### src/rtl/effects_pkg.sv
// Shared types and defaults for the effects-module sample handshake.
package effects_pkg;

    localparam int SAMPLE_W       = 12;
    localparam int DEFAULT_PERIOD = 64;

    typedef logic signed [SAMPLE_W-1:0] sample_t;

    typedef enum logic {
        IDLE      = 1'b0,
        WAIT_DONE = 1'b1
    } src_state_t;

    // Bits needed to hold values 0..n-1 (never less than one bit).
    function automatic int cnt_w(input int n);
        return (n <= 2) ? 1 : $clog2(n);
    endfunction

endpackage

### src/rtl/effect_sample_source_if.sv
// Sample handshake between the producer (master) and an effect module (slave).
interface effect_sample_source_if
    import effects_pkg::*;
#(
    parameter int WIDTH = SAMPLE_W
);

    logic                    ready;
    logic signed [WIDTH-1:0] sample_out;
    logic                    done;
    logic signed [WIDTH-1:0] modified_sample;

    modport master (
        output ready,
        output sample_out,
        input  done,
        input  modified_sample
    );

    modport slave (
        input  ready,
        input  sample_out,
        output done,
        output modified_sample
    );

endinterface

### src/rtl/sample_fifo.sv
// Single-clock sample FIFO. A push while full is accepted only when a pop
// happens in the same cycle; otherwise it is dropped and flagged on `drop`.
module sample_fifo #(
    parameter int WIDTH      = 12,
    parameter int DEPTH_LOG2 = 4
) (
    input  logic                    clock,
    input  logic                    reset,
    input  logic                    push,
    input  logic signed [WIDTH-1:0] push_data,
    input  logic                    pop,
    output logic signed [WIDTH-1:0] pop_data,
    output logic                    full,
    output logic                    empty,
    output logic [DEPTH_LOG2:0]     count,
    output logic                    drop
);

    localparam int DEPTH = 1 << DEPTH_LOG2;

    logic [WIDTH-1:0]      mem_q [DEPTH];
    logic [DEPTH_LOG2-1:0] wr_ptr_q, wr_ptr_d;
    logic [DEPTH_LOG2-1:0] rd_ptr_q, rd_ptr_d;
    logic [DEPTH_LOG2:0]   count_q, count_d;
    logic                  do_push, do_pop;

    assign full     = (count_q == (DEPTH_LOG2+1)'(DEPTH));
    assign empty    = (count_q == '0);
    assign count    = count_q;
    assign pop_data = mem_q[rd_ptr_q];

    // A pop frees the head slot this edge, so a full FIFO can still take a push.
    assign do_pop  = pop && !empty;
    assign do_push = push && (!full || do_pop);
    assign drop    = push && !do_push;

    // Pointer and occupancy next-state; pointers wrap naturally at DEPTH.
    always_comb begin
        wr_ptr_d = wr_ptr_q;
        rd_ptr_d = rd_ptr_q;
        count_d  = count_q;
        if (do_push) wr_ptr_d = wr_ptr_q + 1'b1;
        if (do_pop)  rd_ptr_d = rd_ptr_q + 1'b1;
        case ({do_push, do_pop})
            2'b10:   count_d = count_q + 1'b1;
            2'b01:   count_d = count_q - 1'b1;
            default: count_d = count_q;
        endcase
    end

    // Pointer and occupancy registers.
    always_ff @(posedge clock) begin
        if (reset) begin
            wr_ptr_q <= '0;
            rd_ptr_q <= '0;
            count_q  <= '0;
        end else begin
            wr_ptr_q <= wr_ptr_d;
            rd_ptr_q <= rd_ptr_d;
            count_q  <= count_d;
        end
    end

    // Storage array; contents need no reset since the pointers gate reads.
    always_ff @(posedge clock) begin
        if (do_push) mem_q[wr_ptr_q] <= push_data;
    end

endmodule

### src/rtl/effect_sample_source.sv
// Producer end of the effect handshake: buffers incoming samples, issues one
// per PERIOD clocks with a ready strobe, and captures the effect's result.
module effect_sample_source
    import effects_pkg::*;
#(
    parameter int WIDTH      = SAMPLE_W,
    parameter int DEPTH_LOG2 = 4,
    parameter int PERIOD     = DEFAULT_PERIOD,
    parameter int TIMEOUT    = 48
) (
    input  logic                    clock,
    input  logic                    reset,
    input  logic                    wr_en,
    input  logic signed [WIDTH-1:0] wr_sample,
    output logic                    fifo_full,
    output logic [DEPTH_LOG2:0]     fifo_count,
    output logic                    overflow,
    output logic                    out_valid,
    output logic signed [WIDTH-1:0] out_sample,
    output logic                    underrun,
    output logic                    timeout_err,
    effect_sample_source_if.master  fx
);

    localparam int CNT_W = cnt_w(PERIOD);
    localparam int TO_W  = cnt_w(TIMEOUT + 1);

    // The transaction must end before the next tick can issue a sample.
    if (!(TIMEOUT < PERIOD - 2)) begin : g_bad_timeout
        $error("effect_sample_source: TIMEOUT must be less than PERIOD-2");
    end

    src_state_t              state_q, state_d;
    logic [CNT_W-1:0]        cnt_q, cnt_d;
    logic [TO_W-1:0]         to_cnt_q, to_cnt_d;
    logic                    ready_q, ready_d;
    logic signed [WIDTH-1:0] sample_out_q, sample_out_d;
    logic                    out_valid_q, out_valid_d;
    logic signed [WIDTH-1:0] out_sample_q, out_sample_d;
    logic                    underrun_q, underrun_d;
    logic                    timeout_err_q, timeout_err_d;
    logic                    overflow_q, overflow_d;

    logic                    tick;
    logic                    fifo_pop;
    logic                    fifo_empty;
    logic                    fifo_drop;
    logic signed [WIDTH-1:0] fifo_head;

    sample_fifo #(
        .WIDTH      (WIDTH),
        .DEPTH_LOG2 (DEPTH_LOG2)
    ) u_fifo (
        .clock     (clock),
        .reset     (reset),
        .push      (wr_en),
        .push_data (wr_sample),
        .pop       (fifo_pop),
        .pop_data  (fifo_head),
        .full      (fifo_full),
        .empty     (fifo_empty),
        .count     (fifo_count),
        .drop      (fifo_drop)
    );

    assign tick     = (cnt_q == CNT_W'(PERIOD - 1));
    assign fifo_pop = (state_q == IDLE) && tick && !fifo_empty;

    assign fx.ready      = ready_q;
    assign fx.sample_out = sample_out_q;
    assign out_valid     = out_valid_q;
    assign out_sample    = out_sample_q;
    assign underrun      = underrun_q;
    assign timeout_err   = timeout_err_q;
    assign overflow      = overflow_q;

    // Period counter, issue/wait FSM, timeout counter and output pulses.
    always_comb begin
        cnt_d         = tick ? '0 : cnt_q + 1'b1;
        state_d       = state_q;
        to_cnt_d      = to_cnt_q;
        ready_d       = 1'b0;
        sample_out_d  = sample_out_q;
        underrun_d    = 1'b0;
        out_valid_d   = 1'b0;
        out_sample_d  = out_sample_q;
        timeout_err_d = 1'b0;
        overflow_d    = fifo_drop;

        case (state_q)
            IDLE: begin
                // Ready pulses even on an empty FIFO to keep the audio rate.
                if (tick) begin
                    ready_d  = 1'b1;
                    to_cnt_d = '0;
                    state_d  = WAIT_DONE;
                    if (fifo_empty) begin
                        sample_out_d = '0;
                        underrun_d   = 1'b1;
                    end else begin
                        sample_out_d = fifo_head;
                    end
                end
            end
            WAIT_DONE: begin
                to_cnt_d = to_cnt_q + 1'b1;
                // done in the ready cycle itself is not a response.
                if (fx.done && !ready_q) begin
                    out_sample_d = fx.modified_sample;
                    out_valid_d  = 1'b1;
                    state_d      = IDLE;
                end else if (to_cnt_q == TO_W'(TIMEOUT - 1)) begin
                    timeout_err_d = 1'b1;
                    state_d       = IDLE;
                end
            end
            default: state_d = IDLE;
        endcase
    end

    // State and output registers; reset aborts any transaction in flight.
    always_ff @(posedge clock) begin
        if (reset) begin
            state_q       <= IDLE;
            cnt_q         <= '0;
            to_cnt_q      <= '0;
            ready_q       <= 1'b0;
            sample_out_q  <= '0;
            out_valid_q   <= 1'b0;
            out_sample_q  <= '0;
            underrun_q    <= 1'b0;
            timeout_err_q <= 1'b0;
            overflow_q    <= 1'b0;
        end else begin
            state_q       <= state_d;
            cnt_q         <= cnt_d;
            to_cnt_q      <= to_cnt_d;
            ready_q       <= ready_d;
            sample_out_q  <= sample_out_d;
            out_valid_q   <= out_valid_d;
            out_sample_q  <= out_sample_d;
            underrun_q    <= underrun_d;
            timeout_err_q <= timeout_err_d;
            overflow_q    <= overflow_d;
        end
    end

endmodule
### src/flat_wrapper.sv
// flat-port wrapper written by rule: the top's interface ports become plain ports
module effect_sample_source_flat import effects_pkg::*;
#(
    parameter int WIDTH      = SAMPLE_W,
    parameter int DEPTH_LOG2 = 4,
    parameter int PERIOD     = DEFAULT_PERIOD,
    parameter int TIMEOUT    = 48
)
  (clock, reset, wr_en, wr_sample, fifo_full, fifo_count, overflow, out_valid, out_sample, underrun, timeout_err, fx_ready, fx_sample_out, fx_done, fx_modified_sample);
  effect_sample_source_if #(.WIDTH(WIDTH)) fx_i ();
  input  logic clock;
  input  logic reset;
  input  logic wr_en;
  input  logic signed [WIDTH-1:0] wr_sample;
  output logic fifo_full;
  output logic [DEPTH_LOG2:0] fifo_count;
  output logic overflow;
  output logic out_valid;
  output logic signed [WIDTH-1:0] out_sample;
  output logic underrun;
  output logic timeout_err;
  output wire logic [$bits(fx_i.ready)-1:0] fx_ready;
  output wire logic [$bits(fx_i.sample_out)-1:0] fx_sample_out;
  input wire logic [$bits(fx_i.done)-1:0] fx_done;
  input wire logic [$bits(fx_i.modified_sample)-1:0] fx_modified_sample;
  assign fx_ready = fx_i.ready;
  assign fx_sample_out = fx_i.sample_out;
  assign fx_i.done = fx_done;
  assign fx_i.modified_sample = fx_modified_sample;
  effect_sample_source #(.WIDTH(WIDTH), .DEPTH_LOG2(DEPTH_LOG2), .PERIOD(PERIOD), .TIMEOUT(TIMEOUT)) u_core (.clock(clock), .reset(reset), .wr_en(wr_en), .wr_sample(wr_sample), .fifo_full(fifo_full), .fifo_count(fifo_count), .overflow(overflow), .out_valid(out_valid), .out_sample(out_sample), .underrun(underrun), .timeout_err(timeout_err), .fx(fx_i));
endmodule
### config.mk
export PLATFORM = asap7
export DESIGN_NAME = effect_sample_source_flat
export DESIGN_NICKNAME = d
export VERILOG_FILES = /design/src/rtl/effects_pkg.sv /design/src/rtl/effect_sample_source_if.sv /design/src/rtl/sample_fifo.sv /design/src/rtl/effect_sample_source.sv /design/src/flat_wrapper.sv
export SDC_FILE = /design/constraint.sdc
export NUM_CORES = 1
export LEC_CHECK = 0
export BUFFER_PORTS_ARGS = -buffer_cell BUFx2_ASAP7_75t_R
export CELL_PAD_IN_SITES_DETAIL_PLACEMENT = 1
export CELL_PAD_IN_SITES_GLOBAL_PLACEMENT = 1
export CORE_UTILIZATION = 42
export CORNER = TC
export CTS_BUF_LIST = BUFx4_ASAP7_75t_R BUFx8_ASAP7_75t_R BUFx16f_ASAP7_75t_R
export DETAILED_ROUTE_END_ITERATION = 12
export PLACE_DENSITY_LB_ADDON = 0.1
export SETUP_SLACK_MARGIN = 2.0
export SLEW_MARGIN = 20
export SYNTH_ARGS = -nofsm -noshare
export SYNTH_HDL_FRONTEND = slang
export SYNTH_HIERARCHICAL = 1
export SYNTH_MINIMUM_KEEP_SIZE = 0
export SYNTH_SLANG_ARGS = --single-unit
### constraint.sdc
# times in ps, capacitances in fF
create_clock -name clock -period 724 [get_ports clock]
set_clock_uncertainty 20 [all_clocks]
set_input_delay 36.2 -clock clock [delete_from_list [all_inputs] [get_ports clock]]
set_output_delay 36.2 -clock clock [all_outputs]
set_load 1 [all_outputs]
**Yosys cells after proc, flatten, opt, wreduce, memory -nomap -nowiden**

Memory sizes are Yosys's and may differ from the RTL's. A register that Yosys moved wholly into a read port is not among the register bits.
Index checks and enable logic that the tools add are counted.

- Register bits after elaboration: 55
- Latch bits: 0
- Memory bits (writable): 192
- ROM bits: 0
- Bits of input ports: 28
- Output and inout port bits: 35
- Memories: 1

Memory list:

| memory | words | bits a word | rd ports | clocked after Yosys merged registers in | write ports | line | RTL |
|---|---|---|---|---|---|---|---|
| u_core.u_fifo.mem_q | 16 | 12 | 1 | 1 | 1 | sample_fifo.sv:21 | `logic [WIDTH-1:0] mem_q [DEPTH];` |

- $add $sub $neg: 6
- Multiply operators: 0
- Divide/modulo/power cells: 0
- $lt $le $gt $ge: 0
- Equality and inequality tests: 6
- Shifts and indexed selects: 0
- Mux-type cells: 15
- Bitwise gates (word level): 2
- Reduce and logical (&&, ||, !) cells: 20

Operators with widths:

| operator | count |
|---|---|
| $add 6x1->6 const B | 2 |
| $eq 6x6->1 const B | 2 |
| $mux 12 | 1 |
| $pmux 6 s2 | 1 |
| $pmux 5 s2 | 1 |
| $add 4x1->4 const B | 2 |
| $mux 1 | 8 |
| $mux 4 | 2 |
| $logic_and 1x1->1 | 6 |
| $mux 6 | 1 |
| $reduce_or 2->1 | 3 |
| $reduce_or 3->1 | 2 |
| $add 5x1->5 const B | 1 |
| $eq 5x5->1 const B | 1 |
| $logic_not 5->1 | 1 |
| $sub 5x1->5 const B | 1 |
| $logic_not 1->1 | 4 |
| $reduce_and 2->1 | 2 |
| $eq 2x1->1 const B | 1 |
| $eq 2x2->1 const B | 1 |
| $ne 2x1->1 const B | 1 |
| $not 1->1 | 2 |
| $pmux 1 s2 | 1 |
| $reduce_bool 2->1 | 1 |
| $logic_or 1x1->1 | 1 |

**Logic depth before layout (Yosys ltp)**

Gate-level depths: netlist (run 1).

- Word-level depth: 8
- Mapped depth: 18
- Mapped depth without buffers: 16

**Cells and area by module**

The synthesis (run 1) kept the hierarchy.

By module, submodules not included:

| module | instances | cells each | area each (um2) |
|---|---|---|---|
| sample_fifo | 1 | 1,167 | 147.360 |
| effect_sample_source | 1 | 219 | 29.481 |

**Worst setup path after synthesis (run 1)**

OpenSTA, ideal clock, no wires.

- Path type: reg-to-reg
- From: reg u_core.u_fifo.count_q[2], in the netlist u_core/u_fifo/count[2]
- To: reg u_core.u_fifo.count_q[3], in the netlist u_core/u_fifo/count[3]
- Arrival: 489.7 ps
- Slack: 197.0 ps
- Cell stages (with the launch flop): 19
- Buffers on the path: 2
- Cell sequence: DFFHQNx1 -> AND4x2 -> BUFx6f -> NAND2x2 -> INVx3 -> INVx1 -> BUFx2 -> AND2x2 -> INVx1 -> OR3x1 -> INVx1 -> FAx1 -> INVx1 -> FAx1 -> INVx1 -> OR4x1 -> OA211x2 -> XNOR2x1 -> AND2x2

- Cells in the longest elaborated chain, start to end: 8
- Elaborated cells between the ends (all ways): 14
- Classes of those cells: 2 x add/sub; 3 x eq/ne; 1 x mux; 8 x reduce/logical

RTL lines:

| what | line | RTL |
|---|---|---|
| start: declaration | sample_fifo.sv:24 | `logic [DEPTH_LOG2:0] count_q, count_d;` |
| start signal: assignment | sample_fifo.sv:60 | `count_q <= count_d;` |
| $logic_not 5->1 (*) | sample_fifo.sv:28 | `assign empty = (count_q == '0);` |
| named net u_core.fifo_empty | effect_sample_source.sv:46 | `logic fifo_empty;` |
| $logic_not 1->1 (*) | effect_sample_source.sv:67 | `assign fifo_pop = (state_q == IDLE) && tick && !fifo_empty;` |
| $logic_and 1x1->1 (*) | effect_sample_source.sv:67 |  |
| named net u_core.fifo_pop | effect_sample_source.sv:45 | `logic fifo_pop;` |
| $logic_and 1x1->1 (*) | sample_fifo.sv:33 | `assign do_pop = pop && !empty;` |
| $logic_or 1x1->1 | sample_fifo.sv:34 | `assign do_push = push && (!full \|\| do_pop);` |
| $logic_and 1x1->1 | sample_fifo.sv:34 |  |
| $eq 2x1->1 or $eq 2x2->1 (tied branches) | sample_fifo.sv:44 | `case ({do_push, do_pop})` |
| $pmux 5 s2 or $reduce_bool 2->1 (tied branches) | -- |  |

Mark *: on every way through the listed nets, which the timed path passes. The rest lies on a longest branch.
A chain may end at the register's enable or synchronous reset.

**Final worst setup path (run 1)**

- From: reg u_core.u_fifo.count_q[0], in the netlist u_core/u_fifo/count[0]
- To: reg u_core.u_fifo.count_q[3], in the netlist u_core/u_fifo/count[3]

Same word-level chain as after synthesis.

==> results of run 1 <==
worst max-delay path: stages (launching register included):
cell and delay (ps):
DFFHQNx1 63, AND4x2 62, NAND2x2 20, INVx3 17, INVx1 36, AND2x2 45
INVx1 24, OR3x1 27, INVx1 22, FAx1 37, INVx1 21, FAx1 31
INVx1 20, OR4x1 38, OA211x2 38, XNOR2x1 13, AND2x2 21
metal layers:
layer  vias up  wire length, µm  global-route usage
M1        4724                -                   -
M2        6755             1820               0.238
M3         437             1970               0.198
M4          89              247              0.0211
M5           2              100              0.0219
M6           2                0                   0
M7           -                4                   0
cells in the mapped netlist, types with 2 or more instances:
master,instances
OAI21x1,69
DFFHQNx1,251
NAND2x1,169
OR4x1,5
AND2x2,16
BUFx6f,18
INVx1,140
AND5x1,2
NAND3x1,2
XOR2x2,6
AND4x1,21
BUFx4f,3
XNOR2x2,3
BUFx3,38
AO21x2,9
OR3x1,47
AND3x1,39
NOR3x1,3
FAx1,2
OA21x2,52
BUFx2,73
OR2x2,15
OA31x2,11
NOR2x1,111
AND4x2,2
AOI21x1,3
OA211x2,104
NAND2x2,6
OR5x1,4
AO21x1,150
AND2x4,2
what timing repair did:
| item | CTS | global route |
|---|---|---|
| endpoints found under the setup margin | 0 | 0 |
| endpoints found under the hold margin | 213 | 0 |
| hold buffers | 94 | 0 |
sequential cells by signal, indices dropped and copies added, names as in the netlist, named ones only:
name,flops
u_core/u_fifo/mem_q,192
u_core/fx.sample_out,12
u_core/out_sample,12
u_core/cnt_q,6
u_core/to_cnt_q,6
u_core/u_fifo/count,5
u_core/u_fifo/rd_ptr_q,4
u_core/u_fifo/wr_ptr_q,4
u_core/fx.ready,1
u_core/out_valid,1
u_core/overflow,1
u_core/state_q,1
u_core/timeout_err,1
u_core/underrun,1
cells in the final DEF (no fill, tap or decap), types with 9 or more instances in the layout:
cell type and instances:
OA31x2 11, AO21x1 150, OAI21x1 69, OA21x2 52, OR3x1 47, OA211x2 104, NOR2x1 111, BUFx3 9
AND3x1 39, DFFHQNx1 249, AO21x2 9, INVx1 139, BUFx8 34, AND4x1 21, BUFx4 18, AND2x2 16
BUFx2 156, NAND2x1 169, OR2x2 15
kinds of logic (layout without fill, tap and decap cells):
family	count (synthesis)	after routing
compound gates	400	400
xor+xnor	10	10
fa+ha+maj	2	2
buf+inv	276	368
flops	251	251
simple gates	447	447
stage by stage:
stage / power, mW / cell area [µm²] / util / setup WS, ps
after global placement: 0.715 / 175 / 0.422 / 167
after global routing: 1.10 / 191 / 0.460 / 128
after detailed placement: 0.717 / 175 / 0.422 / 154
after floorplan: 0.700 / 177 / - / 197
after CTS: 1.07 / 190 / 0.459 / 156
final: 1.07 / 191 / 0.460 / 153
layout make-up:
type	instances	area [µm²]	share of cell area
Tap cell	150	4.37	0.0229
Clock inverter	3	0.452	0.00237
Multi-Input combinational cell	859	85.4	0.448
Inverter	142	6.27	0.0329
Timing Repair Buffer	171	13.1	0.0687
Sequential cell	251	73.2	0.384
Clock buffer	52	7.79	0.0408
power groups by stage:
stage | Sequential, mW | Clock (mW) | Combinational [mW]
floorplan | 0.531 | 0 | 0.170
global placement | 0.534 | 0 | 0.182
detailed placement | 0.534 | 0 | 0.183
CTS | 0.522 | 0.360 | 0.192
global route | 0.524 | 0.375 | 0.203
finish | 0.521 | 0.353 | 0.192
final timing paths:
kind                                                  from                          to  slack [ps]  cells past startpoint
worst max-delay path                u_core/u_fifo/count[0]      u_core/u_fifo/count[3]         153                     16
worst min-delay path                               fx_done            u_core/out_valid           9                      6
worst max register to register      u_core/u_fifo/count[0]      u_core/u_fifo/count[3]         153                     16
worst min register to register  u_core/u_fifo/mem_q[5][11]  u_core/u_fifo/mem_q[5][11]          32                      1
==> metrics.txt, run 1 <==
synthesized area per cell around 0.13 µm²; time the worst path needs with I/O delays and setup 571 ps; # resized after CTS 0; post-CTS setup buffers 0; TritonCTS clock tree done; net load switching power between 0.2 and 0.3 mW; cells after synthesis 1386; first-pass GRT wire length about 6.2 mm; DP HPWL between 2 and 2.5 mm; Comb pwr share 0.180; Total GRT Usage 0.0987; Leak ~180 nW; core area ~410 µm²; largest family of logic cells by synthesized area compound AO/OA/AOI/OAI gates; Max Clk Rate 1750 MHz; Tightest Pin Transition 241 ps; Critical Path Source Type flip-flop; crit path capture type flip-flop; Placer Congestion a little over 0.6; Yosys cell types 41; Antenna diodes 0; status finished, final reports clean; input/output buffers slightly above 60; drt drc 0; Pre-antenna DRT Iters 4; largest net degree at the start of global routing between 90 and 100; RSZ-0062 raised after global routing false; fin. max-slew vios 0; Net Sw Frac 0.255; Most used DFF post-synth DFFHQNx1; Crit Path Class flip-flop to flip-flop; Worst Path Max Fanout 12; worst path required time around 800 ps; row cnt between 70 and 80; CP arrival 638 ps; final hold slack around 8.5 ps; Worst Hold Class input port to flip-flop; Overflow after GRT 0; Clock transition at path regs around 14 ps; share of total power in the clock network 0.331; Max-Cap Viols 0; wire per inst roughly 2.5 µm; register area share after synthesis 0.414; placed cell count roughly 1500; area share of xor/xnor cells in the synthesized design 0.00915; Reg power frac 0.489; Vias between 10000 and 15000; worst vdd rail ir drop between 0.0015 and 0.002 V; Yosys reg bits ~250; vias in the first global route 10983; Clock Path Buffers 3; initial drt markers 270; area delta synth->final 7.78%; Layout Cells excl Fill roughly 1600; Layout Nets 1489; CTS buffer count 34; setup TNS 0 ps; Final Cycle Share 0.789; Synth area leaders DFFHQNx1 (41%), NAND2x1 (8.4%), AO21x1 (7.4%); routed wire length about 4.1 mm; Synth Warn # 34; Power Density 5600 nW/µm²; via density per instance approximately 7.4; H-tree Lvls 2; clk sink count roughly 250; IO Pins 63; simple-gate portion of the synthesized area 0.231; share of layout cells above drive strength 1 0.311; total die area 507 µm²; Compound-Gate Fraction of Synth Area 0.241; Fill cells 2708; Detail Route Antenna Nets 0; area leader, netlist DFFHQNx1; CTS root buffer BUFx4; Pint ~0.8 mW; Adder-Cell Fraction of Synth Area 0.00231; Worst-Skew Late Latency ~97 ps; Cell Area, Synth approximately 180 µm²; Yosys top cell area share 0.414; final hold vios 0; syn_nets about 1400; # setup viols final 0; die width between 20 and 25 µm; Relative slew margins 0.247; die height approximately 23 µm; Async S/R FF share, synth 0; Initial Util 0.427
No activity file was read; power rests on OpenSTA's default activity.
==> run 2, diff against run 1 <==
==> constraint.sdc (replaced) <==
# times in ps, capacitances in fF
create_clock -name clock -period 460 [get_ports clock]
set_clock_uncertainty 20 [all_clocks]
set_input_delay 23 -clock clock [delete_from_list [all_inputs] [get_ports clock]]
set_output_delay 23 -clock clock [all_outputs]
set_load 1 [all_outputs]
==> run 2 against run 1 <==
Die area unchanged. Combinational power increased by 69%. Register-to-register slack got worse by 130 ps. Non-clock buffer count increased by 50. Sequential share of layout area decreased by 0.90 points. Largest power group unchanged. Highest routed layer is now M5.
==> metrics.txt, run 2 (synthesis gave the netlist of run 1 again) <==
# setup viols final 0 (unchanged); vias in the first global route 11355 (+3.4%); Crit Path Class flip-flop to flip-flop; via density per instance 7.23 (-2.0%); area delta synth->final 10.4%; input/output buffers 62 (unchanged); Fill cells 2702 (-0.22%); RR Startpoint u_core/u_fifo/count[0]; core area 414 µm² (unchanged); FF-to-FF setup slack 18 ps (-135 ps); Overflow after GRT 0 (unchanged); Worst path depth 16 (unchanged); Layout Nets 1539 (+3.4%); share of layout cells above drive strength 1 0.337 (+0.0254); CTS root buffer BUFx4; Initial Util 0.427 (unchanged); die width 22.5 µm (unchanged); Max-Cap Viols 0 (unchanged); DP Area 179 µm² (+2.2%); worst path required time 525 ps (-265 ps); IO Pins 63 (unchanged); largest net degree at the start of global routing 73 (-20%); Worst Path Max Fanout 4 (-8); routed wl M3 1.96 mm (-0.41%); Worst Hold Class input port to flip-flop; Design Area, Final 195 µm² (+2.4%); slowest cell delay on critical path 57 ps (-6 ps); most common library cell in the layout ignoring fill and taps DFFHQNx1; Critical Path Source Type flip-flop; Tightest Pin Transition 131 ps (-110 ps); worst vdd rail ir drop 0.00230 V (+53%); most frequent cells in the layout DFFHQNx1 (249), BUFx2 (170), NAND2x1 (169); max reg flops 192 (unchanged); routed wire length 4.09 mm (-1.2%); Pre-antenna DRT Iters 4 (unchanged); time the worst path needs with I/O delays and setup 442 ps (-129 ps); Total GRT Usage 0.0983 (-0.000356); drt drc 0 (unchanged); Slowest-stage cell, CP DFFHQNx1; Detail Route Antenna Nets 0 (unchanged); initial drt markers 282 (+4.4%); TritonCTS clock tree done; CP arrival 507 ps (-130 ps); total die area 507 µm² (unchanged); Worst Setup EP u_core/u_fifo/count[3]; Placer Congestion 0.574 (-5.8%); wire per inst 2.43 µm (-4.3%); Clock Path Buffers 3 (unchanged); M2 wire length 1.82 mm (-0.17%); crit-path cells AND4x2 > NAND2x2 > INVx3 > INVx3 > AND2x4 > INVx4 > OR3x1 > INVx2 > FAx1 > INVx1 > FAx1 > INVx1 > OR4x1 > OA211x2 > XNOR2x1 > AND2x2; row cnt 75 (unchanged); fin. max-slew vios 0 (unchanged); clk sink count 251 (unchanged); # resized after CTS 0 (unchanged); Tot Pwr 1.72 mW (+61%); final hold vios 0 (unchanged); Buf+Inv Stages, Crit Path 6 (unchanged); M4 wire len 202 µm (-18%); hold depth 6 (unchanged); Antenna diodes 0 (unchanged); Vias 12143 (+1.1%); Leak 191 nW (+5.7%); first-pass GRT wire length 6.29 mm (+1.0%); Crit path max-delay family simple AND/OR/NAND/NOR gates; Power Density 8800 nW/µm² (+57%); CTS buffer count 34 (unchanged); status finished, final reports clean; Relative slew margins 0.591 (+0.344); die height 22.5 µm (unchanged); reg2reg end u_core/u_fifo/count[3]; Clock transition at path regs 14 ps (about the same); Max Clk Rate 2260 MHz (+29%); Final Cycle Share 0.961 (+0.172); H-tree Lvls 2 (unchanged); worst reg2reg path depth 16 (unchanged); crit path capture type flip-flop; Critical Path Source u_core/u_fifo/count[0]; DP HPWL 2.57 mm (+8.1%); Worst-Skew Late Latency 97 ps (about the same); register with the most flip-flops u_core/u_fifo/mem_q
## run 2: cell types whose count changed in the layout (fill, tap and decap cells not counted), sizes merged
| cell | delta |
|---|---|
| INV | -1 |
| CKINVDC | -1 |
| BUF | +54 |
## run 2: area by class of cell
cell class / instances / area (µm²) / share of cell area
well taps: 150 / 4.37 / 0.0224
flip-flops and latches: 251 / 73.2 / 0.375
repair buffers: 221 / 17.4 / 0.0890
clock inverters: 1 / 0.0583 / 0.000299
clock buffers: 56 / 8.34 / 0.0427
multi-input cells: 859 / 85.5 / 0.438
inverters: 142 / 6.36 / 0.0326
## run 2: routing by layer
metal | GRT usage | up-vias | share of wire
M7 | 0 | - | 0
M6 | 0 | 0 | 0
M5 | 0.0235 | 0 | 0.027
M4 | 0.0159 | 92 | 0.049
M3 | 0.196 | 394 | 0.48
M2 | 0.242 | 6831 | 0.44
M1 | - | 4826 | -
## run 2: repair_timing
| item | CTS | global route |
|---|---|---|
| endpoints found under the setup margin | 0 | 1 |
| setup buffers | 0 | 2 |
| hold buffers | 108 | 0 |
| hold endpoints to repair | 226 | 0 |
## run 2: power by group
| group | switching (mW) | internal [mW] |
|---|---|---|
| logic | 0.146 | 0.180 |
| registers | 0.0505 | 0.769 |
| clock network | 0.233 | 0.339 |
## run 2: tightest hold or removal path, delay by kind of cell
kind	cells	cell delay [ps]
buffers and inverters	2	43
AOI/OAI and AO/OA	1	7
and+or+nand+nor	3	63
## run 2: worst min-delay path by stage
| stage | endpoint | startpoint | slack, ps |
|---|---|---|---|
| finish | u_core/u_fifo/mem_q[5][2] | wr_en | 10 |
| global route | u_core/u_fifo/mem_q[5][2] | wr_en | 3 |
| CTS | u_core/out_valid | fx_done | 5 |
| detailed placement | u_core/out_valid | fx_done | 25 |
| global placement | u_core/out_valid | fx_done | 25 |
| floorplan | u_core/u_fifo/count[4] | reset | -2 |
## run 2: stage by stage
| stage | setup WS (ps) | setup TNS (ps) | hold WS, ps | utilization | std cells |
|---|---|---|---|---|---|
| 6_report | 18.0 | 0 | 9.95 | 0.471 | 1680 |
| 3_5_place_dp | 1.42 | 0 | 25.5 | 0.431 | 1513 |
| 2_1_floorplan | -30.9 | -30.9 | -2.29 | - | 1386 |
| 5_1_grt | -0.700 | -0.700 | 3.24 | 0.471 | 1680 |
| 3_3_place_gp | 10.4 | 0 | 25.2 | 0.431 | 1513 |
| 4_1_cts | 4.97 | 0 | 5.11 | 0.471 | 1678 |
==> run 3, diff against run 2 <==
--- a/config.mk
+++ b/config.mk
@@ -8,10 +8,12 @@
 export BUFFER_PORTS_ARGS = -buffer_cell BUFx2_ASAP7_75t_R
 export CELL_PAD_IN_SITES_DETAIL_PLACEMENT = 1
 export CELL_PAD_IN_SITES_GLOBAL_PLACEMENT = 1
+export CORE_ASPECT_RATIO = 0.5
 export CORE_UTILIZATION = 42
 export CORNER = TC
 export CTS_BUF_LIST = BUFx4_ASAP7_75t_R BUFx8_ASAP7_75t_R BUFx16f_ASAP7_75t_R
 export DETAILED_ROUTE_END_ITERATION = 12
+export GPL_TIMING_DRIVEN = 1
 export PLACE_DENSITY_LB_ADDON = 0.1
 export SETUP_SLACK_MARGIN = 2.0
 export SLEW_MARGIN = 20
==> constraint.sdc (replaced) <==
# times in ps, capacitances in fF
create_clock -name clock -period 560 [get_ports clock]
set_clock_uncertainty 20 [all_clocks]
set_input_delay 28 -clock clock [delete_from_list [all_inputs] [get_ports clock]]
set_output_delay 28 -clock clock [all_outputs]
set_load 1 [all_outputs]
==> run 3 against run 2 <==
Global-route usage shrank 0.37 points. Clock power shrank 31%. First-iteration DRC count shrank 0.35%. Critical path type unchanged.
==> metrics.txt, run 3 (synthesis gave the netlist of run 1 again) <==
status finished, final reports clean; CTS buffer count 15 (-56%); largest net degree at the start of global routing 73 (unchanged); Total GRT Usage 0.0947 (-0.00366); time the worst path needs with I/O delays and setup 514 ps (+71.9 ps); Pint 0.972 mW (-25%); Slowest-stage cell, CP DFFHQNx1; Clock transition at path regs 18 ps (+4 ps); Worst Path Max Fanout 7 (+3); total die area 512 µm² (+0.98%); fin. max-slew vios 0 (unchanged); RR Startpoint u_core/u_fifo/count[2]; Overflow after GRT 0 (unchanged); Reg power frac 0.509 (+0.032); max reg flops 192 (unchanged); Final Cycle Share 0.918 (-0.0433); Leak 180 nW (-5.9%); Clock Path Buffers 3 (unchanged); TritonCTS clock tree done; Crit Path Class flip-flop to flip-flop; final hold vios 0 (unchanged); Tightest Pin Transition 234 ps (+103 ps); die width 31.0 µm (+38%); # setup viols final 0 (unchanged); IO Pins 63 (unchanged); Antenna diodes 0 (unchanged); most frequent cells in the layout DFFHQNx1 (249), NAND2x1 (169), AO21x1 (150); Worst Hold Class input port to flip-flop; Detail Route Antenna Nets 0 (unchanged); die height 16.5 µm (-27%); row cnt 53 (-29%); Net Sw Frac 0.264 (+0.0148); drt drc 0 (unchanged); initial drt markers 281 (-0.35%); Setup WS pre-CTS 49.4 ps (+47.9 ps); Pre-antenna DRT Iters 4 (unchanged); H-tree Lvls 1 (-1); Core Util, Final 0.454 (-0.0171); slowest cell delay on critical path 64 ps (+7 ps); Relative slew margins 0.269 (-0.322); clk sink count 251 (unchanged); # resized after CTS 0 (unchanged); Max-Cap Viols 0 (unchanged); crit-path cells AND4x2 > NAND2x2 > INVx3 > INVx1 > AND2x2 > INVx1 > OR3x1 > INVx1 > FAx1 > INVx1 > FAx1 > INVx1 > OR4x1 > OA211x2 > XNOR2x1 > AND2x2; crit path capture type flip-flop; Layout Nets 1471 (-4.4%); min setup slack post-route 46.1 ps (+28.1 ps); register with the most flip-flops u_core/u_fifo/mem_q; Power Density 7030 nW/µm² (-20%); vias in the first global route 11412 (+0.50%); setup TNS 0 ps (unchanged); area delta synth->final 6.31%; worst path required time 611 ps (+86 ps); Vias 11977 (-1.4%); core area 414 µm² (about the same); Critical Path Source u_core/u_fifo/count[2]; first-pass GRT wire length 6.14 mm (-2.3%); Buf+Inv Stages, Crit Path 6 (unchanged); DP HPWL 2.46 mm (-4.0%); share of layout cells above drive strength 1 0.298 (-0.0387); via density per instance 7.57 (+4.7%); most common library cell in the layout ignoring fill and taps DFFHQNx1; worst vdd rail ir drop 0.00237 V (+3.0%); Most common cell on crit path INVx1; hold path startpoint wr_sample[10]; Initial Util 0.427 (about the same); Crit path max-delay family simple AND/OR/NAND/NOR gates; Critical Path Source Type flip-flop; Placer Congestion 0.541 (-5.9%); CTS root buffer BUFx8; Fill cells 2630 (-2.7%); net load switching power 0.350 mW (-18%); wire per inst 2.53 µm (+4.0%); CP arrival 565 ps (+57 ps); share of total power in the clock network 0.301 (-0.032); routed wire length 4.01 mm (-2.0%); RSZ-0062 raised after global routing false; Worst-Skew Late Latency 86 ps (-11 ps); input/output buffers 62 (unchanged); Comb pwr share 0.190 (about the same); Max Clk Rate 1950 MHz (-14%)
## run 3: cell types whose count changed in the layout (fill, tap and decap cells not counted), moves of 4 or more
cell     previous run  this run
BUFx16f             0        12
BUFx2             170       142
BUFx3              42        24
BUFx4              20         5
BUFx6f              9         5
BUFx8              36         6
## run 3: metrics by stage
stage / cells / power (mW) / hold WS, ps / area, µm²
6_report: 1583 / 1.32 / 4.46 / 188
2_1_floorplan: 1386 / 0.906 / 2.71 / 177
5_1_grt: 1583 / 1.36 / 0.371 / 188
4_1_cts: 1580 / 1.33 / 0.0370 / 188
3_5_place_dp: 1475 / 0.932 / 30.9 / 176
3_3_place_gp: 1475 / 0.928 / 29.8 / 176
## run 3: layer usage
metal / vias up / wire length [µm] / global-route usage
M7: - / 0 / 0
M6: 0 / 0 / 0
M5: 0 / 68 / 0.0106
M4: 78 / 276 / 0.0202
M3: 481 / 1830 / 0.187
M2: 6739 / 1830 / 0.241
M1: 4679 / - / -
## run 3: power groups by stage
| stage | sequential, mW | combinational [mW] | clock, mW |
|---|---|---|---|
| 2_1_floorplan | 0.686 | 0.219 | 0 |
| 3_3_place_gp | 0.691 | 0.237 | 0 |
| 3_5_place_dp | 0.691 | 0.240 | 0 |
| 4_1_cts | 0.674 | 0.251 | 0.403 |
| 5_1_grt | 0.676 | 0.265 | 0.419 |
| 6_report | 0.673 | 0.251 | 0.397 |
## run 3: what timing repair did
action	CTS	global route
setup buffers	0	0
hold buffers	79	1
endpoints found under the hold margin	213	1
## run 3: worst paths after layout
kind | to | slack (ps) | cells after the start
setup / recovery | u_core/u_fifo/count[3] | 46 | 16
hold / removal | u_core/u_fifo/mem_q[5][10] | 4 | 5
setup reg to reg | u_core/u_fifo/count[3] | 46 | 16
hold reg to reg | u_core/u_fifo/mem_q[5][9] | 32 | 1
## run 3: worst reg2reg max path, stage delays in order, from the launching register on
cell and delay [ps]:
DFFHQNx1 64, AND4x2 46, NAND2x2 14, INVx3 17, INVx1 14, AND2x2 30
INVx1 23, OR3x1 27, INVx1 23, FAx1 37, INVx1 21, FAx1 32
INVx1 21, OR4x1 39, OA211x2 38, XNOR2x1 13, AND2x2 22
## run 3: layout make-up
type	instances	area, µm²	area share
Multi-Input combinational cell	859	85.4	0.454
Sequential cell	251	73.2	0.390
Timing Repair Buffer	172	13.4	0.0712
Inverter	142	6.27	0.0333
Clock buffer	23	5.41	0.0288
Tap cell	133	3.88	0.0206
Clock inverter	3	0.423	0.00225
